[src/rtl/pipe_pkg.sv]
// Shared pipeline types: register index width, stage count and the scoreboard entry.
package pipe_pkg;

  localparam int unsigned REG_IDX_W  = 5;
  localparam int unsigned NUM_REGS   = 32;
  localparam int unsigned NUM_STAGES = 3;
  localparam int unsigned CNT_W      = 2;
  localparam int unsigned INFL_W     = $clog2(NUM_STAGES + 1);
  localparam int unsigned CNT_MAX    = (1 << CNT_W) - 1;

  typedef logic [REG_IDX_W-1:0] reg_idx_t;
  typedef logic [CNT_W-1:0]     cnt_t;

  typedef struct packed {
    logic     valid;
    reg_idx_t rd;
    logic     is_load;
    logic     reg_write;
  } sb_entry_t;

  // An entry holds a pending-count reference only if it really writes a non-x0 register.
  function automatic logic entry_counts(input sb_entry_t e);
    return e.valid & e.reg_write & (e.rd != '0);
  endfunction

endpackage

[src/rtl/sb_stage_pipe.sv]
// EX -> ME -> WB entry shifter for the hazard scoreboard.
module sb_stage_pipe
  import pipe_pkg::*;
(
  input  logic              clk,
  input  logic              rst_n,
  input  logic              advance,
  input  logic              flush,
  input  sb_entry_t         ex_in,
  output sb_entry_t         ex_o,
  output logic              wb_counts_c,
  output reg_idx_t          wb_rd_o,
  output logic [INFL_W-1:0] n_valid_c
);

  sb_entry_t ex_q, ex_d;
  sb_entry_t me_q, me_d;
  sb_entry_t wb_q, wb_d;

  always_comb begin
    ex_d = ex_q;
    me_d = me_q;
    wb_d = wb_q;
    if (advance) begin
      wb_d = me_q;
      me_d = ex_q;
      // A squashed EX instruction still travels down as a dead bubble
      if (flush) me_d.valid = 1'b0;
      ex_d = ex_in;
    end
  end

  always_ff @(posedge clk) begin
    if (!rst_n) begin
      ex_q <= '0;
      me_q <= '0;
      wb_q <= '0;
    end else begin
      ex_q <= ex_d;
      me_q <= me_d;
      wb_q <= wb_d;
    end
  end

  assign ex_o        = ex_q;
  assign wb_rd_o     = wb_q.rd;
  assign wb_counts_c = entry_counts(wb_q);
  assign n_valid_c   = INFL_W'(ex_d.valid) + INFL_W'(me_d.valid) + INFL_W'(wb_d.valid);

endmodule

[src/rtl/hazard_scoreboard.sv]
// Register hazard scoreboard: per-register pending counts, load-use detection and
// a sticky check that retiring writebacks agree with the tracked WB entry.
module hazard_scoreboard
  import pipe_pkg::*;
(
  input  logic              clk,
  input  logic              rst_n,
  input  logic              issue_valid,
  input  reg_idx_t          issue_rd,
  input  logic              issue_reg_write,
  input  logic              issue_is_load,
  input  reg_idx_t          ID_rs1,
  input  reg_idx_t          ID_rs2,
  input  logic              stall_mem,
  input  logic              flush_ex,
  input  logic              wb_valid,
  input  reg_idx_t          wb_rd,
  output logic              load_use_stall,
  output logic              rs1_pending,
  output logic              rs2_pending,
  output logic [INFL_W-1:0] inflight_cnt,
  output logic              sb_error
);

  logic              advance;
  logic              accept;
  logic              lu_hit;
  logic              issue_counts;
  logic              ex_flush_counts;
  logic              wb_counts;
  logic              wb_mismatch;
  logic              sat_err;
  reg_idx_t          wb_entry_rd;
  logic [INFL_W-1:0] n_valid;
  sb_entry_t         ex_entry;
  sb_entry_t         ex_in;

  cnt_t              cnt_q [NUM_REGS];
  cnt_t              cnt_d [NUM_REGS];
  logic              sb_error_q, sb_error_d;
  logic [INFL_W-1:0] inflight_cnt_q;

  sb_stage_pipe u_pipe (
    .clk         (clk),
    .rst_n       (rst_n),
    .advance     (advance),
    .flush       (flush_ex),
    .ex_in       (ex_in),
    .ex_o        (ex_entry),
    .wb_counts_c (wb_counts),
    .wb_rd_o     (wb_entry_rd),
    .n_valid_c   (n_valid)
  );

  assign advance = ~stall_mem;
  assign lu_hit  = ex_entry.valid & ex_entry.is_load & ex_entry.reg_write &
                   (ex_entry.rd != '0) &
                   ((ex_entry.rd == ID_rs1) | (ex_entry.rd == ID_rs2));
  assign accept  = issue_valid & advance & ~lu_hit & ~flush_ex;

  assign issue_counts    = issue_reg_write & (issue_rd != '0);
  assign ex_flush_counts = flush_ex & entry_counts(ex_entry);

  // Offered instruction enters EX only when accepted; otherwise a bubble
  always_comb begin
    ex_in = '0;
    if (accept) begin
      ex_in.valid     = 1'b1;
      ex_in.rd        = issue_rd;
      ex_in.is_load   = issue_is_load;
      ex_in.reg_write = issue_reg_write;
    end
  end

  // Per-register pending counts with saturation; a same-cycle inc/dec cancels out
  always_comb begin
    int sum;
    sum     = 0;
    sat_err = 1'b0;
    for (int r = 0; r < int'(NUM_REGS); r++) cnt_d[r] = cnt_q[r];
    if (advance) begin
      for (int r = 1; r < int'(NUM_REGS); r++) begin
        sum = int'(cnt_q[r]);
        if (accept && issue_counts && (issue_rd == reg_idx_t'(r))) sum = sum + 1;
        if (wb_counts && (wb_entry_rd == reg_idx_t'(r)))           sum = sum - 1;
        if (ex_flush_counts && (ex_entry.rd == reg_idx_t'(r)))     sum = sum - 1;
        if (sum > int'(CNT_MAX)) begin
          cnt_d[r] = cnt_t'(CNT_MAX);
          sat_err  = 1'b1;
        end else if (sum < 0) begin
          cnt_d[r] = '0;
          sat_err  = 1'b1;
        end else begin
          cnt_d[r] = cnt_t'(sum);
        end
      end
    end
  end

  assign wb_mismatch = (wb_valid != wb_counts) ||
                       (wb_valid && wb_counts && (wb_rd != wb_entry_rd));
  assign sb_error_d  = sb_error_q | (advance & (wb_mismatch | sat_err));

  always_ff @(posedge clk) begin
    if (!rst_n) begin
      for (int r = 0; r < int'(NUM_REGS); r++) cnt_q[r] <= '0;
      sb_error_q     <= 1'b0;
      inflight_cnt_q <= '0;
    end else begin
      for (int r = 0; r < int'(NUM_REGS); r++) cnt_q[r] <= cnt_d[r];
      sb_error_q     <= sb_error_d;
      inflight_cnt_q <= n_valid;
    end
  end

  assign load_use_stall = rst_n & lu_hit;
  assign rs1_pending    = rst_n & (ID_rs1 != '0) & (cnt_q[ID_rs1] != '0);
  assign rs2_pending    = rst_n & (ID_rs2 != '0) & (cnt_q[ID_rs2] != '0);
  assign inflight_cnt   = inflight_cnt_q;
  assign sb_error       = sb_error_q;

endmodule

[config.mk]
export PLATFORM = asap7
export DESIGN_NAME = hazard_scoreboard
export DESIGN_NICKNAME = d
export VERILOG_FILES = /design/src/rtl/pipe_pkg.sv /design/src/rtl/sb_stage_pipe.sv /design/src/rtl/hazard_scoreboard.sv
export SDC_FILE = /design/constraint.sdc
export NUM_CORES = 1
export LEC_CHECK = 0
export BUFFER_PORTS_ARGS = -buffer_cell BUFx4_ASAP7_75t_R
export CAP_MARGIN = 20
export CELL_PAD_IN_SITES_DETAIL_PLACEMENT = 1
export CELL_PAD_IN_SITES_GLOBAL_PLACEMENT = 2
export CORE_ASPECT_RATIO = 0.6
export CORE_MARGIN = 1.2
export CORE_UTILIZATION = 37
export CORNER = TC
export CTS_CLUSTER_DIAMETER = 5
export DETAILED_ROUTE_END_ITERATION = 6
export GPL_ROUTABILITY_DRIVEN = 0
export GPL_TIMING_DRIVEN = 0
export PLACE_DENSITY = 0.79
export SLEW_MARGIN = 10
export SYNTH_ARGS = -nofsm -noshare
export SYNTH_HDL_FRONTEND = slang
export SYNTH_HIERARCHICAL = 1
export SYNTH_MINIMUM_KEEP_SIZE = 0
export SYNTH_SLANG_ARGS = --single-unit
[constraint.sdc]
# times in ps, capacitances in fF
create_clock -name clk -period 400 [get_ports clk]
set_clock_uncertainty 20 [all_clocks]
set_input_delay 80 -clock clk [delete_from_list [all_inputs] [get_ports clk]]
set_output_delay 80 -clock clk [all_outputs]
set_load 2 [all_outputs]
# [Word-level counts from Yosys, hierarchy flattened]
# Memories as Yosys holds them, arrays and structs flattened.
# Cells that the tools add are included.
[op_classes] bitwise=57 reduce_logical=105 n_addsub=95 n_eq_ne=98 n_lt_le_gt_ge=62 n_mux=351
[op_table] operator="two-way mux 32 bit" count=155
[op_table] operator="subtractor 32 x 2 -> 32 bit, second input constant" count=62
[op_table] operator="> comparator 32 x 3 -> 1 bit, second input constant" count=31
[op_table] operator="less-than comparator 32 x 1 -> 1 bit, second input constant" count=31
[op_table] operator="equality test 5 bit, second input constant" count=48
[op_table] operator="two-way mux 2 bit" count=94
[op_table] operator="equality test 5 x 4 -> 1 bit, second input constant" count=24
[op_table] operator="logical AND 1 bit" count=96
[op_table] operator="adder 2 x 1 -> 3 bit, second input constant" count=31
[op_table] operator="two-way mux 3 bit" count=31
[op_table] operator="two-way mux 1 bit" count=66
[op_table] operator="two-way mux 62 bit" count=1
[op_table] operator="equality test 5 x 3 -> 1 bit, second input constant" count=12
[op_table] operator="bitwise OR 1 bit" count=35
[op_table] operator="two-way mux 8 bit" count=4
[op_table] operator="equality test 5 x 2 -> 1 bit, second input constant" count=6
[op_table] operator="nonzero test 5 bit" count=5
[op_table] operator="bitwise AND 1 bit" count=19
[op_table] operator="equality test 5 x 1 -> 1 bit, second input constant" count=3
[op_table] operator="equality test 5 bit" count=2
[op_table] operator="inequality test 5 bit" count=1
[op_table] operator="nonzero test 2 bit" count=2
[op_table] operator="inverter 1 bit" count=3
[op_table] operator="adder 1 x 1 -> 2 bit" count=1
[op_table] operator="other kinds (5)" count=5
[word_totals] n_memories=1 output_inout_bits=6 mem_bits_rw=64 register_bits=27 elab_cells=783
[mem_list] name="cnt_q" depth=32 word_bits=2 read_ports=33 rd_ports_with_merged_regs=0 write_ports=32 line_no="hazard_scoreboard.sv:38" source="cnt_t cnt_q [NUM_REGS];"

# [Longest topological paths before layout]
[depth] ltp_word=84 ltp_mapped=13 mapped_depth_nobuf=11

# [Hierarchy]
# The synthesis kept the hierarchy.
[by_module_without_submodules] module="hazard_scoreboard" seq_area_each_um2=18.954 n_inst=1 cells_each=1297 area_each_um2=137.854
[by_module_without_submodules] module="sb_stage_pipe" seq_area_each_um2=6.415 n_inst=1 cells_each=116 area_each_um2=14.813

# [Worst setup path before layout]
# No wires, ideal clock.
[synth_timing] path_kind="reg2reg" from="register u_pipe.ex_q, in the netlist u_pipe/ex_o[4]" to="register sb_error_q, in the netlist sb_error" path_buffers=1 arrival_ps=436.0 path_slack_ps=-62.2 stages_incl_launch_ff=12 required_ps=373.8 period_less_slack_ps=462.2 cell_sequence="DFFHQNx1 > INVx1 > BUFx3 > OR5x1 > NAND2x1 > AOI21x1 > OR4x2 > AO32x1 > OR5x1 > OR4x1 > OR5x1 > OA31x2"
[synth_via] elab_chain_len=83
[synth_lines] element="start: declaration" line_no="sb_stage_pipe.sv:16" source="sb_entry_t ex_q, ex_d;"
[synth_lines] element="start signal: assignment" line_no="sb_stage_pipe.sv:35" source="ex_q <= '0;"
[synth_lines] element="start signal: assignment" line_no="sb_stage_pipe.sv:39" source="ex_q <= ex_d;"
[synth_lines] element="equality test 5 bit / nonzero test 5 bit (equally long branches)" line_no="hazard_scoreboard.sv:58, pipe_pkg.sv:23, hazard_scoreboard.sv:57"
[synth_lines] element="bitwise OR 1 bit / bitwise AND 1 bit (equally long branches)" line_no="hazard_scoreboard.sv:58, hazard_scoreboard.sv:56"
[synth_lines] element="bitwise AND 1 bit" line_no="hazard_scoreboard.sv:57" source="(ex_entry.rd != '0) &"
[synth_lines] element="inverter 1 bit" line_no="hazard_scoreboard.sv:59" source="assign accept = issue_valid & advance & ~lu_hit & ~flush_ex;"
[synth_lines] element="bitwise AND 1 bit (2 in series)" line_no="hazard_scoreboard.sv:59"
[synth_lines] element="logical AND 1 bit (2 in series)" line_no="hazard_scoreboard.sv:84" source="if (accept && issue_counts && (issue_rd == reg_idx_t'(r))) sum = sum + 1;"
[synth_lines] element="two-way mux 3 bit" line_no="hazard_scoreboard.sv:84"
[synth_lines] element="two-way mux 32 bit" line_no="hazard_scoreboard.sv:81" source="if (advance) begin"
[synth_lines] element="(+65 left out)"
[synth_lines] element="two-way mux 1 bit" line_no="hazard_scoreboard.sv:90" source="end else if (sum < 0) begin"
[synth_lines] element="two-way mux 1 bit" line_no="hazard_scoreboard.sv:87" source="if (sum > int'(CNT_MAX)) begin"
[synth_lines] element="two-way mux 1 bit" line_no="hazard_scoreboard.sv:90"
[synth_lines] element="two-way mux 1 bit (*)" line_no="hazard_scoreboard.sv:87"
[synth_lines] element="two-way mux 1 bit (*)" line_no="hazard_scoreboard.sv:81"
[synth_lines] element="bitwise OR 1 bit (*)" line_no="hazard_scoreboard.sv:102" source="assign sb_error_d = sb_error_q | (advance & (wb_mismatch | sat_err));"
[synth_lines] element="bitwise AND 1 bit (*)" line_no="hazard_scoreboard.sv:102"
[synth_lines] element="bitwise OR 1 bit (*)" line_no="hazard_scoreboard.sv:102"
[synth_lines] element="end signal: assignment" line_no="hazard_scoreboard.sv:111" source="sb_error_q <= sb_error_d;"
[synth_lines] element="end: declaration" line_no="hazard_scoreboard.sv:40" source="logic sb_error_q, sb_error_d;"
# Every way passes the cells marked *; elsewhere a longest branch is shown, timed or not. The select of a mux whose other input is x is not followed.
# A chain may end at the register's enable or synchronous reset.

# [Final worst setup path]
[layout_timing] from="register u_pipe.ex_q, in the netlist u_pipe/ex_o[5]" to="register sb_error_q, in the netlist sb_error"
# Same word-level chain as after synthesis.

==> results.py <==
metrics = {
    "outcome": {
        "outcome": "finished with violations",
        "violations": "negative setup slack",
    },
    "clock_tree": {
        "clockBufferDepth": 2,
        "cts_tree": "built",
        "clk_pin_slew_ps": 19,
        "cts_root_buffer": "BUFx8",
        "cts_num_sinks": 87,
        "htree_levels": 3,
        "hold_buffers": 0,
        "clock_latency_ps": 60,
        "numCtsBuffers": 9,
    },
    "placed_design": {
        "dp_hpwl_um": 4850,
        "placed_area_um2": 160,
        "io_buffer_count": 27,
        "place_inst": 1583,
        "pre_cts_ws_ps": -132,
    },
    "grt": {
        "first_global_vias": 13000,
        "overflow": 0,
        "track_usage": 0.145,
        "grt_max_degree": 15,
        "grt_pass1_wl_um": 8820,
    },
    "die": {
        "rows": 57,
        "die_w_um": 28.6,
        "die_area_um2": 519,
        "die_y_um": 18.1,
        "io_pins": 34,
        "fp.coreArea_um2": 402,
        "start_util": 0.380,
    },
    "final_layout": {
        "fin_util": 0.433,
        "design_area_um2": 174,
        "fillCellCount": 2738,
        "n_antenna_cell": 0,
        "multiInputGateArea_um2": 114,
        "seq_area_um2": 25.4,
        "final_nets": 1551,
        "synthToLayoutAreaGrowth_pct": 14.1,
        "drive_gt1_frac": 0.428,
        "stdcell_count": 1669,
    },
    "timing": {
        "setup_viol": 51,
        "setup_ws_ps": -105,
        "fmax_mhz": 1980,
        "hold_viol": 0,
        "tightest_slew_ps": 117,
        "relSlewSlack": 0.634,
        "fin_crit_sh": 1.26,
        "rsz0062_at_grt": "true",
        "maxSlewViolCount": 0,
        "finalCriticalPeriod_ps": 505,
    },
    "setup_path": {
        "slowest_stage": "DFFHQNx1",
        "worstSetupEndpointType": "flip-flop",
        "cp_top_family": "simple AND/OR/NAND/NOR gates",
        "arrival_ps": 541,
        "start_kind": "flip-flop",
        "critPathMaxStageDelay_ps": 59,
        "crit_fanout": 9,
        "crit_buf_inv": 3,
        "cp_cell_sequence": "INVx2 > BUFx6f > XOR2x2 > OR5x1 > AO21x2 > BUFx6f > AO221x1 > OR4x1 > OR4x1 > OR4x1 > OR4x1 > OA31x2",
        "worstPathRequired_ps": 435,
        "crit_top_cell": "OR4x1",
        "crit_type": "reg -> reg",
    },
    "detailed_routing": {
        "via_count": 15500,
        "wl_m2_um": 2430,
        "vias_per_cell": 9.30,
        "postRouteWirelength_um": 6450,
        "drtIter0Drc": 556,
        "wl_m4_um": 1210,
        "firstDrtPassIters": 4,
        "wl_per_cell_um": 3.86,
        "drcViolationCount": 0,
        "wl_m3_um": 2600,
        "postRouteAntennaNets": 0,
    },
    "pwr": {
        "p_per_area_mw_per_mm2": 4010,
        "p_total_w": 0.000698,
        "p_leak_nw": 190,
        "max-vdd-ir-drop_mv": 1.72,
    },
    "synth": {
        "synth-seq-area-share": 0.166,
        "ys_types": 43,
        "syn_area_per_cell_um2": 0.108,
        "synthCells": 1413,
        "yosys_warnings": 33,
        "async_flop_share": 0,
        "ys_ff_latch": 87,
        "ys.flop_type": "DFFHQNx1",
        "syn_nets": 1442,
        "syn_area_um2": 153,
    },
    "worst_hold_path": {
        "worst_hold_path_type": "in -> reg",
    },
    "job": {
        "cap_violations": 0,
    },
}
[metrics by stage]
stage / hold WS, ps / setup TNS [ps]
final: 52.5 / -1598
after global routing: 51.3 / -1932
after CTS: 50.4 / -1279
after detailed placement: 53.7 / -3486
after global placement: 53.1 / -3317
after floorplan: 50.5 / -345
[worst reg2reg max path, stage delays in order (launching register included)]
cell	delay [ps]
DFFHQNx1	59
INVx2	21
BUFx6f	23
XOR2x2	26
OR5x1	45
AO21x2	39
BUFx6f	28
AO221x1	40
OR4x1	44
OR4x1	48
OR4x1	41
OR4x1	42
OA31x2	26
[kinds of logic after synthesis]
family | Yosys count | share of synthesized area
XOR/XNOR | 62 | 0.0651
adder cells (fa/ha/maj) | 15 | 0.0134
flip-flops | 87 | 0.166
AO/OA/AOI/OAI | 362 | 0.270
AND/OR/NAND/NOR | 629 | 0.382
buffers and inverters | 258 | 0.104
[synth_stat cells, drive strengths merged (27+ instances only)]
library cell,count,area (um^2)
OR4,53,5.42
OA211,60,7.00
AND3,116,10.1
AND4,65,6.63
AND2,96,8.46
INV,133,5.82
XNOR2,39,6.25
NAND2,85,7.44
NOR2,79,6.91
OR3,65,5.69
DFFHQN,87,25.4
AO21,92,8.06
OA21,86,8.78
OR2,27,2.36
BUF,125,10.0
[area by class of cell]
| cell class | instances | share of cell area |
|---|---|---|
| plain buffers | 117 | 0.0655 |
| flip-flops and latches | 87 | 0.146 |
| inverters | 133 | 0.0342 |
| well taps | 143 | 0.0239 |
| clock buffers | 12 | 0.0134 |
| multi-input cells | 1068 | 0.654 |
| clock inverters | 3 | 0.00151 |
| repair buffers | 106 | 0.0620 |
[per-layer routing]
| metal | global-route usage | vias up | share of wire |
|---|---|---|---|
| M7 | 0.00111 | - | 0.00047 |
| M6 | 0.0121 | 2 | 0.013 |
| M5 | 0.0174 | 43 | 0.018 |
| M4 | 0.102 | 190 | 0.19 |
| M3 | 0.244 | 1479 | 0.40 |
| M2 | 0.342 | 8489 | 0.38 |
| M1 | - | 5316 | - |
[what timing repair did]
| action | 4_1_cts | 5_1_grt |
|---|---|---|
| gates cloned | 1 | 1 |
| setup buffers | 57 | 21 |
| setup endpoints to repair | 62 | 57 |
| resized for setup | 124 | 25 |
| pin swaps | 45 | 25 |
[report_power, final]
group / total [W] / switching, W / internal (W)
registers: 0.000273 / 0.00000625 / 0.000267
clock network: 0.000228 / 0.000107 / 0.000120
logic: 0.000198 / 0.000108 / 0.0000893
[path summary, 6_finish.rpt]
path / slack [ps] / cells after the start / startpoint / to
max: -105 / 12 / u_pipe/ex_o[5]$_SDFFE_PN0P_ / sb_error$_SDFF_PN0_
max reg2reg: -105 / 12 / u_pipe/ex_o[5]$_SDFFE_PN0P_ / sb_error$_SDFF_PN0_
min reg2reg: 54 / 2 / u_pipe/ex_o[1]$_SDFFE_PN0P_ / u_pipe/ex_o[1]$_SDFFE_PN0P_
min: 53 / 2 / rst_n / u_pipe/me_q[5]$_SDFFE_PN0P_
[state kept, by name (all words and copies together), names as in the netlist]
signal and cells:
cnt_q 62, u_pipe/ex_o 8, u_pipe/me_q 7, u_pipe/wb_rd_o 5, inflight_cnt 2, u_pipe/wb_q 2, sb_error 1
[cell usage in the layout, fill, tap and decap left out, types with 19 or more instances in the layout]
master / Yosys / routed
INVx1: 133 / 124
AND3x1: 116 / 109
AO21x1: 91 / 91
OA21x2: 86 / 86
DFFHQNx1: 87 / 86
AND2x2: 95 / 82
BUFx3: 8 / 81
NAND2x1: 85 / 79
NOR2x1: 79 / 77
BUFx2: 110 / 70
OA211x2: 60 / 60
OR3x1: 65 / 60
AND4x1: 65 / 54
OR4x1: 52 / 51
XNOR2x2: 39 / 39
BUFx6f: 2 / 33
OR2x2: 27 / 26
BUFx4: 0 / 24
XOR2x2: 23 / 23
AOI21x1: 23 / 23
OR5x1: 20 / 20
AO32x1: 19 / 19
(Power assumes the default switching activity.)
